[config.mk]
export PLATFORM = ihp-sg13g2
export DESIGN_NAME = perf_counter_bank
export DESIGN_NICKNAME = d
export VERILOG_FILES = /design/src/rtl/perf_pkg.sv /design/src/rtl/perf_counter.sv /design/src/rtl/perf_counter_bank.sv
export SDC_FILE = /design/constraint.sdc
export NUM_CORES = 1
export LEC_CHECK = 0
export BUFFER_PORTS_ARGS = -buffer_cell sg13g2_buf_2
export CAP_MARGIN = 10
export CORE_MARGIN = 22
export CORE_UTILIZATION = 35
export DETAILED_ROUTE_END_ITERATION = 8
export HOLD_SLACK_MARGIN = 0.15
export MAX_ROUTING_LAYER = Metal4
export SETUP_SLACK_MARGIN = 0.3
export SLEW_MARGIN = 20
export SYNTH_ARGS = -nofsm -noshare
export SYNTH_HDL_FRONTEND = slang
export SYNTH_SLANG_ARGS = --single-unit
[constraint.sdc]
create_clock -name clk -period 1.3 [get_ports clk]
set_input_delay 0.065 -clock clk [delete_from_list [all_inputs] [get_ports clk]]
set_output_delay 0.065 -clock clk [all_outputs]
set_load 0.01 [all_outputs]
[src/rtl/perf_pkg.sv]
// Shared definitions for the performance-counter bank: event channel indices
// and the bank's run/freeze state encoding.
package perf_pkg;

   // Conventional assignment of event strobes to evt[] bit positions
   localparam int EV_INST = 0;
   localparam int EV_IREQ = 1;
   localparam int EV_IHIT = 2;
   localparam int EV_DREQ = 3;
   localparam int EV_DHIT = 4;

   localparam int MAX_EVENTS = 15;

   typedef enum logic {
      RUN    = 1'b0,
      FROZEN = 1'b1
   } perf_state_t;

endpackage

[src/rtl/perf_counter.sv]
// One performance counter with a sticky overflow flag; saturates or wraps
// on the increment that finds it at all-ones.
module perf_counter
   import perf_pkg::*;
#(
   parameter int CNT_W    = 32,
   parameter bit SATURATE = 1'b1
) (
   input  logic             clk,
   input  logic             rst,
   input  logic             clr,
   input  logic             inc,
   output logic [CNT_W-1:0] cnt,
   output logic             ovf
);

   logic [CNT_W-1:0] r_cnt;
   logic             r_ovf;
   logic             w_at_max;

   assign w_at_max = &r_cnt;

   always_ff @(posedge clk) begin
      if (rst || clr) begin
         r_cnt <= '0;
         r_ovf <= 1'b0;
      end else if (inc) begin
         if (w_at_max) begin
            r_ovf <= 1'b1;
            r_cnt <= SATURATE ? r_cnt : '0;
         end else begin
            r_cnt <= r_cnt + CNT_W'(1);
         end
      end
   end

   assign cnt = r_cnt;
   assign ovf = r_ovf;

endmodule

[src/rtl/perf_counter_bank.sv]
// Cycle counter plus NUM_EVENTS event counters, frozen on processor halt,
// with a one-cycle registered read port for debug or bus access.
module perf_counter_bank
   import perf_pkg::*;
#(
   parameter  int NUM_EVENTS = 5,
   parameter  int CNT_W      = 32,
   parameter  bit SATURATE   = 1'b1,
   localparam int SEL_W      = $clog2(NUM_EVENTS + 1)
) (
   input  logic                  clk,
   input  logic                  rst,
   input  logic                  en,
   input  logic                  clr,
   input  logic [NUM_EVENTS-1:0] evt,
   input  logic                  halt,
   input  logic [SEL_W-1:0]      rd_sel,
   output logic [CNT_W-1:0]      rd_data,
   output logic                  rd_ovf,
   output logic                  frozen,
   output logic                  any_ovf,
   output perf_state_t           dbg_state
);

   localparam int NUM_CNT = NUM_EVENTS + 1;

   perf_state_t      r_state;
   perf_state_t      w_state_nxt;
   logic             w_count_en;
   logic [NUM_CNT-1:0] w_inc;
   logic [NUM_CNT-1:0] w_ovf;
   logic [CNT_W-1:0] w_cnt [NUM_CNT];
   logic [CNT_W-1:0] w_rd_data_nxt;
   logic             w_rd_ovf_nxt;
   logic [CNT_W-1:0] r_rd_data;
   logic             r_rd_ovf;

   always_ff @(posedge clk) begin
      if (rst) r_state <= RUN;
      else     r_state <= w_state_nxt;
   end

   // Once frozen, only clr (or rst) brings the bank back to RUN
   always_comb begin
      w_state_nxt = r_state;
      if (clr)
         w_state_nxt = RUN;
      else if ((r_state == RUN) && halt)
         w_state_nxt = FROZEN;
   end

   // The halt cycle itself still counts: gating uses the current state only
   always_comb begin
      w_count_en = (r_state == RUN) && en && !clr;
      w_inc      = {evt, 1'b1} & {NUM_CNT{w_count_en}};
   end

   for (genvar g = 0; g < NUM_CNT; g++) begin : g_cnt
      perf_counter #(
         .CNT_W    (CNT_W),
         .SATURATE (SATURATE)
      ) u_cnt (
         .clk (clk),
         .rst (rst),
         .clr (clr),
         .inc (w_inc[g]),
         .cnt (w_cnt[g]),
         .ovf (w_ovf[g])
      );
   end

   // Unused select codes above NUM_EVENTS read back as zero
   always_comb begin
      w_rd_data_nxt = '0;
      w_rd_ovf_nxt  = 1'b0;
      for (int i = 0; i < NUM_CNT; i++) begin
         if (rd_sel == SEL_W'(i)) begin
            w_rd_data_nxt = w_cnt[i];
            w_rd_ovf_nxt  = w_ovf[i];
         end
      end
   end

   always_ff @(posedge clk) begin
      if (rst || clr) begin
         r_rd_data <= '0;
         r_rd_ovf  <= 1'b0;
      end else begin
         r_rd_data <= w_rd_data_nxt;
         r_rd_ovf  <= w_rd_ovf_nxt;
      end
   end

   assign rd_data   = r_rd_data;
   assign rd_ovf    = r_rd_ovf;
   assign frozen    = (r_state == FROZEN);
   assign any_ovf   = |w_ovf;
   assign dbg_state = r_state;

endmodule

## After elaboration in Yosys (flattened, before gate mapping)

Cells that the tools add are included.

| storage, ports and cells | value |
|---|---|
| bits in registers | 232 |
| output and inout bits | 36 |
| logic and storage cells | 72 |

| cells by class | value |
|---|---|
| add/sub/neg operators | 6 |
| eq/ne operators | 5 |
| muxes and demuxes | 12 |
| bitwise logic cells | 8 |
| reductions and logical operators | 26 |

Operators by type and width:

| operator | count |
|---|---|
| $reduce_and A33 Y1 | 6 |
| $add A32 B1 Y32 const B | 6 |
| $mux W32 | 6 |
| $reduce_and A32 Y1 | 6 |
| $reduce_and A2 Y1 | 6 |
| $not A1 Y1 | 7 |
| $and A6 B6 Y6 | 1 |
| $eq A3 B2 Y1 const B | 2 |
| $eq A3 B3 Y1 const B | 2 |
| $mux W1 | 6 |
| $reduce_or A6 Y1 | 1 |
| $eq A3 B1 Y1 const B | 1 |
| $logic_and A1 B1 Y1 | 3 |
| $logic_not A3 Y1 | 1 |
| $reduce_or A2 Y1 | 1 |
| $logic_not A1 Y1 | 1 |
| $logic_or A1 B1 Y1 | 1 |

## Depth between registers and ports, before layout

Gate-level depths: netlist of the first run.

| depth | value |
|---|---|
| depth after elaboration | 7 |
| gate-level depth with buffers | 10 |

## Modules after synthesis

From an unflattened synthesis of the first run, not the netlist that was laid out.

| unflattened totals | value |
|---|---|
| cell total of the unflattened synthesis | 1514 |
| area, all modules | 25154.5 um^2 |

Modules (own cells, without submodules):

| module | instances | cells an instance | area an instance (um^2) | sequential area each (um^2) |
|---|---|---|---|---|
| perf_counter | 6 | 198 | 3329.4 | 1616.6 |
| perf_counter_bank | 1 | 326 | 5178.0 | 1665.6 |

## Least setup slack after synthesis of the first run

Ideal clock, no wire load.

| timing path | value |
|---|---|
| kind | reg-to-reg |
| start | register g_cnt[5].u_cnt.r_cnt[1] |
| end | register g_cnt[5].u_cnt.r_cnt[18] |
| arrival time | 1.280 ns |
| required time | 1.178 ns |
| slack | -0.102 ns |
| stages on the path, launching flop included | 11 |
| clock period less this slack | 1.402 ns |
| cell sequence | dfrbpq_1 > buf_4 > and4_1 > buf_2 > and3_1 > buf_2 > nand4_1 > buf_2 > buf_4 > nor4_1 > mux2_1 |

| between the ends | value |
|---|---|
| longest elaborated chain between the ends | 3 |

RTL lines:

| element | line | text |
|---|---|---|
| start: declaration | perf_counter.sv:17 | `logic [CNT_W-1:0] r_cnt;` |
| start signal: assignment | perf_counter.sv:30 | `r_cnt <= SATURATE ? r_cnt : '0;` |
| start signal: assignment | perf_counter.sv:32 | `r_cnt <= r_cnt + CNT_W'(1);` |
| parallel branches: the longest is 3 deep, another holds $add A32 B1 Y32 | - |  |

Several ways; the timed one is not identified.
A chain may end at the register's enable or synchronous reset.

## Worst setup path in the final report of the first run

| timing path | value |
|---|---|
| start | register g_cnt[3].u_cnt.r_cnt[10] |
| end | register g_cnt[3].u_cnt.r_cnt[26] |

| between the ends | value |
|---|---|
| longest elaborated chain between the ends | 3 |

RTL lines:

| element | line |
|---|---|
| start: declaration | perf_counter.sv:17 |
| start signal: assignment | perf_counter.sv:30 |
| start signal: assignment | perf_counter.sv:32 |
| parallel branches: the longest is 3 deep, another holds $add A32 B1 Y32 | - |

Several ways; the timed one is not identified.

==> summary.log, run 1 <==
[logic_synthesis] dominant cell type by area after synthesis dfrbpq_1
[timing] final critical path time including I/O delays and setup 1370 ps
[timing] final-report max-slew violation count 0
[setup_path] Critical Path Source Type flop
[floorplanning] overall die area 98,300 µm²
[clock_tree] sink count of the clock tree 232
[setup_path] worst r2r src g_cnt[3].u_cnt.cnt[10]
[hold_path] count of cells along the worst hold path 5
[clock_tree] number of buffers created by CTS 38
[finish] final instance count without filler cells 2,315
[floorplanning] Taps Inserted 0
[global_route] maximum number of pins on one net before global-route repair 9
[place] routability cong. 0.588
[logic_synthesis] Cells after Synth 1,624
[detailed_routing] vias per std cell 5.97
[setup_path] Crit Reg-Reg Endpoint g_cnt[3].u_cnt.cnt[26]
[floorplanning] number of rows in the core area 71
[pwr] IR Drop Worst-Case VDD 9790 µV
[logic_synthesis] share of the yosys chip area belonging to registers 44.7%
[logic_synthesis] Netlist Area Pre-Place 25,400 µm²
[global_route] overall overflow remaining after global route 0
[place] number of port buffers 48
[global_route] via count of the first global-routing pass 13,520
[hold_path] hold wc startpoint rst
[detailed_routing] Detailed Routing Iterations Pass 1 5
[global_route] global-route wire length before repair 96,300 µm
[global_route] Most Used Layer, Global Route Metal2
[logic_synthesis] share of the synthesized area in the top cell type 44.7%
[hold_path] Hold WC Path Type in -> reg
[setup_path] highest cell delay on the worst timing path 180 ps
[global_route] initial antenna violation count 0
[logic_synthesis] top post-synthesis cells by area dfrbpq_1 45%, mux2_1 6.2%, a22oi_1 4.2%
[hold_path] capture endpoint of the worst hold path rd_data[11]
[logic_synthesis] Yosys warning total 1
[detailed_routing] routed via count 13,815
[logic_synthesis] post-synthesis compound-gate area fraction 11.2%
[pwr] Power, Total 16.6 mW
[pwr] power per cell area 480 nW/µm²
[timing] number of hold violations in the final report 0
[setup_path] Crit path required time 1480 ps
[floorplanning] placeable core area 72,300 µm²
[place] Placement Cell Area 30,600 µm²
[timing] setup TNS -2310 ps
[timing] worst max-slew margin expressed relative to the limit 89.9%
[logic_synthesis] synthesized-area fraction occupied by xor and xnor cells 0.171%
[logic_synthesis] mux contribution to synthesized area 6.21%
[setup_path] critical path arrival 1550 ps
[detailed_routing] number of violations reported at the end of detailed-routing iteration 0 802
[clock_tree] worst-skew pair later-pin latency 300 ps
[global_route] Global Route Metal4 Usage 0.326%
[clock_tree] CTS Buffer Depth 3
[detailed_routing] Total Wirelength 64,900 µm
[global_route] Metal2 GRT Util 21.0%
[logic_synthesis] most used standard cell by instance count after synthesis dfrbpq_1
[logic_synthesis] most common flop cell mapped by yosys dfrbpq_1
[logic_synthesis] commonest cells in the netlist 232 x dfrbpq_1, 145 x nor2_1, 113 x and2_1
[timing] achievable frequency 0.729 GHz
[setup_path] cells along the critical path nand4_1, nor3_2, buf_8, nand4_1, buf_4, buf_1, nor3_2, mux2_1
[global_route] Global Route Metal3 Usage 12.9%
[clock_tree] CTS tree done
[setup_path] FF-to-FF path depth 8
[finish] number of nets in the final layout 2,327
[clock_tree] depth of the CTS H-tree 3
[setup_path] type of element capturing the critical path flop
[timing] final setup violation count 86
[clock_tree] clk slew on worst S/H paths 30 ps
[floorplanning] die outline height 313 µm
[pwr] LEAKAGE 2590 nW
[finish] post-synthesis to final-layout area growth 35.7%
[floorplanning] initial standard-cell utilization of the core 35.2%
[setup_path] class of the most critical setup path reg -> reg
[place] number of placed instances with taps included 2,170
[timing] Period Utilization, post-route 106%
[timing] final setup skew 8.64 ps
[logic_synthesis] number of storage elements in the synthesis netlist 232
[finish] Diodes inserted 0
[setup_path] Critical-path top delay cell dfrbpq_1
[place] Post-DP HPWL 50,300 µm
[timing] unrepaired setup endpoints after global routing yes
[status] outcome finished, violations left
[timing] pins over their fanout limit 0
[timing] slew at the pin with the worst max-slew slack 254 ps
[setup_path] top fanout value on the critical path 5
[detailed_routing] remaining antenna violation count 0
[logic_synthesis] post-synthesis share of cell area spent on and, or, nand and nor gates 28.6%
[finish] post-route standard cell area excluding fillers 34,500 µm²
[logic_synthesis] number of library cell types mapped by synthesis 34
[clock_tree] cell at the root of the clock tree buf_8
[floorplanning] IO Pins 49
[status] violations in the final reports negative setup slack
[setup_path] r2r setup slk -70 ps
[logic_synthesis] Avg Inst Size Synth 15.7 µm²
[floorplanning] horizontal die dimension 313 µm
[job] maxcap violations 0
[detailed_routing] number of design rule violations left after detail routing 0
[detailed_routing] final routed wire length divided by cell count 28.0 µm
[finish] share of layout cells above drive strength 1 20.6%
[logic_synthesis] largest family of logic cells by synthesized area simple AND/OR/NAND/NOR gates
[timing] post-layout worst setup margin -72.6 ps
[global_route] GRT Resource Usage Total 11.5%
[finish] utilization after layout 47.7%
worst max-delay path: cells and delay by family, from the launching register on:
family	cells	cell delay, ps
and+or+nand+nor	4	570
buffers and inverters	3	340
DFF	1	180
muxes	1	180
repair_timing:
action / in CTS / in global routing
hold endpoints to repair: 6 / 0
setup endpoints to repair: 203 / 204
gates resized for setup: 126 / 98
hold buffers: 4 / 0
pin swaps: 122 / 75
setup buffers: 52 / 48
metal layers:
| layer | wire, µm | vias to the layer above |
|---|---|---|
| Metal1 | - | 7063 |
| Metal2 | 33600 | 6270 |
| Metal4 | 3760 | 0 |
| Metal5 | 0 | - |
| Metal3 | 27500 | 482 |
report_power, final:
part	switching, mW	internal [mW]
clock	2.26	4.08
sequential	0.00194	9.68
combinational	0.354	0.184
total	2.62	13.9
registers in the layout, indices dropped and copies added (netlist names):
name             cells
dbg_state            1
g_cnt.u_cnt.cnt    192
g_cnt.u_cnt.ovf      6
rd_data             32
rd_ovf               1
layout by cell type (no fill, tap or decap), drive strengths merged, types with 3 or more instances in the layout:
master         n
o21ai         93
buf          649
and3          16
tiehi        232
inv           69
a22oi         99
nand3         85
dlygate4sd3    4
dfrbpq       232
or4            9
and2         113
or3           75
nor2b         12
nor4          46
nand4         55
nor2         148
nand3b         7
mux2          87
and4          22
nor3          76
nand2         70
nand2b         5
or2            7
xnor2          3
a21oi         98
cells by family (layout without fill, tap and decap cells):
logic type,Yosys count,count (layout)
AOI/OAI and AO/OA,293,293
muxes,87,87
buffers and inverters,262,722
DFF,232,232
and+or+nand+nor,746,746
xor gates and xnor gates,3,3
other,1,232
how the worst max path moves through the flow:
stage / start / end / slack, ps / depth (start not counted)
4_1_cts: g_cnt[1].u_cnt.cnt[12] / g_cnt[1].u_cnt.cnt[28] / -40 / 7
3_3_place_gp: g_cnt[1].u_cnt.cnt[21] / g_cnt[1].u_cnt.cnt[3] / -100 / 8
6_report: g_cnt[3].u_cnt.cnt[10] / g_cnt[3].u_cnt.cnt[26] / -70 / 8
5_1_grt: g_cnt[1].u_cnt.cnt[0] / g_cnt[1].u_cnt.cnt[21] / -150 / 9
3_5_place_dp: g_cnt[1].u_cnt.cnt[21] / g_cnt[1].u_cnt.cnt[3] / -130 / 8
2_1_floorplan: g_cnt[5].u_cnt.cnt[1] / g_cnt[5].u_cnt.cnt[22] / -70 / 10
stage by stage:
stage                     hold slack, ps  setup slack, ps
after floorplan                      192            -71.0
after global placement               295            -96.5
after detailed placement             294             -130
after CTS                            152            -42.7
after global routing                 157             -153
final                                176            -72.6
area by class of cell:
type / instances / area, µm²
flip-flops and latches: 232 / 11400
repair buffers: 612 / 6540
fillers: 4166 / 37800
multi-input cells: 1129 / 12800
inverters: 69 / 376
clock buffers: 41 / 1660
tie cells: 232 / 1680
Power figures use the tool's default switching activity.
==> run 2, diff against run 1 <==
--- a/config.mk
+++ b/config.mk
@@ -5,11 +5,11 @@
 export SDC_FILE = /design/constraint.sdc
 export NUM_CORES = 1
 export LEC_CHECK = 0
-export BUFFER_PORTS_ARGS = -buffer_cell sg13g2_buf_2
 export CAP_MARGIN = 10
 export CORE_MARGIN = 22
 export CORE_UTILIZATION = 35
 export DETAILED_ROUTE_END_ITERATION = 8
+export DONT_BUFFER_PORTS = 1
 export HOLD_SLACK_MARGIN = 0.15
 export MAX_ROUTING_LAYER = Metal4
 export SETUP_SLACK_MARGIN = 0.3
==> summary.log, run 2 (same netlist as run 1, synthesis figures left out) <==
[status] outcome finished, violations left [unchanged]
[status] violations in the final reports negative setup slack [unchanged]
[global_route] via count of the first global-routing pass 13,658 [was 13,520]
[detailed_routing] routed via count 13,953 [was 13,815]
[clock_tree] clk slew on worst S/H paths 30 ps [about the same]
[hold_path] hold wc startpoint evt[3] [was rst]
[setup_path] class of the most critical setup path reg -> reg [unchanged]
[clock_tree] CTS tree done [unchanged]
[finish] most common cell after layout, fill and taps aside buf_1 [unchanged]
[floorplanning] overall die area 98,300 µm² [unchanged]
[setup_path] Crit Reg-Reg Endpoint g_cnt[4].u_cnt.cnt[23] [was g_cnt[3].u_cnt.cnt[26]]
[place] number of port buffers 0 [was 48]
[hold_path] Hold WC Path Type in -> reg [unchanged]
[setup_path] cells along the critical path nand4_1, or4_1, buf_8, nand3b_1, buf_4, nor4_2, mux2_1 [was nand4_1, nor3_2, buf_8, nand4_1, buf_4, buf_1, nor3_2, mux2_1]
[floorplanning] number of rows in the core area 71 [unchanged]
[finish] share of layout cells above drive strength 1 18.4% [was 20.6%]
[clock_tree] post-cts hold buffer count 8 [was 4]
[clock_tree] CTS Buffer Depth 3 [unchanged]
[setup_path] highest cell delay on the worst timing path 300 ps [was 180 ps]
[finish] Largest register FFs 192 [unchanged]
[finish] commonest cells after routing, fill and taps aside 370 x buf_1, 232 x tiehi, 216 x dfrbpq_1 [was 377 x buf_1, 232 x tiehi, 217 x dfrbpq_1]
[detailed_routing] Detailed Routing Iterations Pass 1 5 [unchanged]
[hold_path] count of cells along the worst hold path 4 [was 5]
[finish] number of nets in the final layout 2,272 [was 2,327]
[hold_path] capture endpoint of the worst hold path g_cnt[4].u_cnt.cnt[0] [was rd_data[11]]
[timing] unrepaired setup endpoints after global routing yes [unchanged]
[setup_path] worst r2r src g_cnt[4].u_cnt.cnt[13] [was g_cnt[3].u_cnt.cnt[10]]
[global_route] GRT Resource Usage Total 11.7% [was 11.5%]
[detailed_routing] number of violations reported at the end of detailed-routing iteration 0 992 [was 802]
[setup_path] top fanout value on the critical path 6 [was 5]
[setup_path] r2r setup slk -100 ps [was -70 ps]
[pwr] Power, Total 16.5 mW [was 16.6 mW]
[timing] final setup violation count 88 [was 86]
[floorplanning] IO Pins 49 [unchanged]
[floorplanning] horizontal die dimension 313 µm [unchanged]
[detailed_routing] vias per std cell 6.17 [was 5.97]
[timing] achievable frequency 0.717 GHz [was 0.729 GHz]
[clock_tree] worst-skew pair later-pin latency 300 ps [about the same]
[clock_tree] cell at the root of the clock tree buf_8 [unchanged]
[finish] fill cell count 4,173 [was 4,166]
[pwr] LEAKAGE 2610 nW [was 2590 nW]
[clock_tree] sink count of the clock tree 232 [unchanged]
[setup_path] critical path arrival 1580 ps [was 1550 ps]
[setup_path] FF-to-FF path depth 7 [was 8]
[setup_path] Critical-path top delay cell or4_1 [was dfrbpq_1]
[timing] setup TNS -2760 ps [was -2310 ps]
[finish] post-synthesis to final-layout area growth 34.0% [was 35.7%]
[job] maxcap violations 0 [unchanged]
[floorplanning] die outline height 313 µm [unchanged]
[timing] slew at the pin with the worst max-slew slack 271 ps [was 254 ps]
[global_route] maximum number of pins on one net before global-route repair 9 [unchanged]
[setup_path] largest delay contributor family on the critical path simple AND/OR/NAND/NOR gates [unchanged]
[setup_path] Crit path required time 1480 ps [about the same]
[setup_path] type of element capturing the critical path flop [unchanged]
[timing] post-layout worst setup margin -95.6 ps [was -72.6 ps]
[clock_tree] depth of the CTS H-tree 3 [unchanged]
[detailed_routing] final routed wire length divided by cell count 28.9 µm [was 28.0 µm]
[timing] pins over their fanout limit 0 [unchanged]
[pwr] power per cell area 484 nW/µm² [was 480 nW/µm²]
[timing] final setup skew 7.61 ps [was 8.64 ps]
[detailed_routing] Total Wirelength 65,300 µm [was 64,900 µm]
[floorplanning] initial standard-cell utilization of the core 35.2% [unchanged]
[setup_path] Critical Path Source Type flop [unchanged]
[global_route] global-route wire length before repair 97,000 µm [was 96,300 µm]
[timing] final-report max-slew violation count 0 [unchanged]
[timing] worst max-slew margin expressed relative to the limit 89.2% [was 89.9%]
[global_route] initial antenna violation count 1 [was 0]
[place] Post-DP HPWL 50,300 µm [about the same]
[detailed_routing] remaining antenna violation count 0 [unchanged]
[clock_tree] number of buffers created by CTS 38 [unchanged]
[setup_path] Crit path buffers/inverters 2 [was 3]
[detailed_routing] number of design rule violations left after detail routing 0 [unchanged]
[timing] number of hold violations in the final report 0 [unchanged]
[timing] final critical path time including I/O delays and setup 1400 ps [was 1370 ps]
[pwr] IR Drop Worst-Case VDD 9290 µV [was 9790 µV]
[global_route] overall overflow remaining after global route 0 [unchanged]
[timing] Period Utilization, post-route 107% [was 106%]
[place] routability cong. 0.589 [was 0.588]
[floorplanning] Taps Inserted 0 [unchanged]
[floorplanning] placeable core area 72,300 µm² [unchanged]
run 2: what timing repair did:
action                                 in CTS  in global routing
setup endpoints to repair                 201                203
pin swaps                                 138                 79
setup buffers                              69                 39
resized for setup                         147                 81
endpoints found under the hold margin      34                  4
gates cloned                                0                  0
run 2: cell type report:
| type | instances | area, µm² | share of cell area (%) |
|---|---|---|---|
| antenna | 2 | 10.9 | 0.0319 |
| sequential | 232 | 11400 | 33.4 |
| inverter | 69 | 377 | 1.11 |
| clock buffer | 41 | 1660 | 4.88 |
| timing repair buffer | 557 | 6160 | 18.1 |
| multi-input combinational | 1129 | 12800 | 37.5 |
| tie | 232 | 1680 | 4.94 |
run 2: power by group:
part	internal, mW	switching (mW)
Sequential	9.68	0.00208
Combinational	0.145	0.339
Clock	4.08	2.26
run 2: metal layers:
layer	routed length, µm	global-route usage (%)	share of wire [%]	vias to the layer above
Metal1	-	-	-	6951
Metal2	33800	21.3	52	6461
Metal3	27800	13.2	43	541
Metal4	3640	0.244	5.6	0
Metal5	0	-	0	-
run 2: worst max-delay path by stage:
stage,cells after the start,endpoint,startpoint,slack (ps)
6_report,7,g_cnt[4].u_cnt.cnt[23],g_cnt[4].u_cnt.cnt[13],-100
5_1_grt,9,g_cnt[1].u_cnt.cnt[27],g_cnt[1].u_cnt.cnt[2],-180
4_1_cts,6,g_cnt[4].u_cnt.cnt[20],g_cnt[4].u_cnt.cnt[13],-90
3_5_place_dp,8,g_cnt[1].u_cnt.cnt[3],g_cnt[1].u_cnt.cnt[19],-190
3_3_place_gp,8,g_cnt[1].u_cnt.cnt[3],g_cnt[1].u_cnt.cnt[20],-210
2_1_floorplan,10,g_cnt[5].u_cnt.cnt[22],g_cnt[5].u_cnt.cnt[1],-70
run 2: metrics by stage:
step / std cells / setup WS (ps) / util [%] / instance area, µm² / hold WS [ps]
3_5_place_dp: 2103 / -190 / 41.4 / 29900 / 205
2_1_floorplan: 1855 / -71.0 / - / 27900 / 192
3_3_place_gp: 2103 / -211 / 41.4 / 29900 / 209
5_1_grt: 2262 / -179 / 47.1 / 34100 / 94.0
6_report: 2262 / -95.6 / 47.1 / 34100 / 101
4_1_cts: 2221 / -89.5 / 46.1 / 33300 / 74.8
run 2: worst register-to-register path, delay by kind of cell, from the launching register on:
| kind | cells | stage delay, ps |
|---|---|---|
| buffers and inverters | 2 | 220 |
| flip-flops | 1 | 190 |
| multiplexers | 1 | 180 |
| AND/OR/NAND/NOR | 4 | 680 |
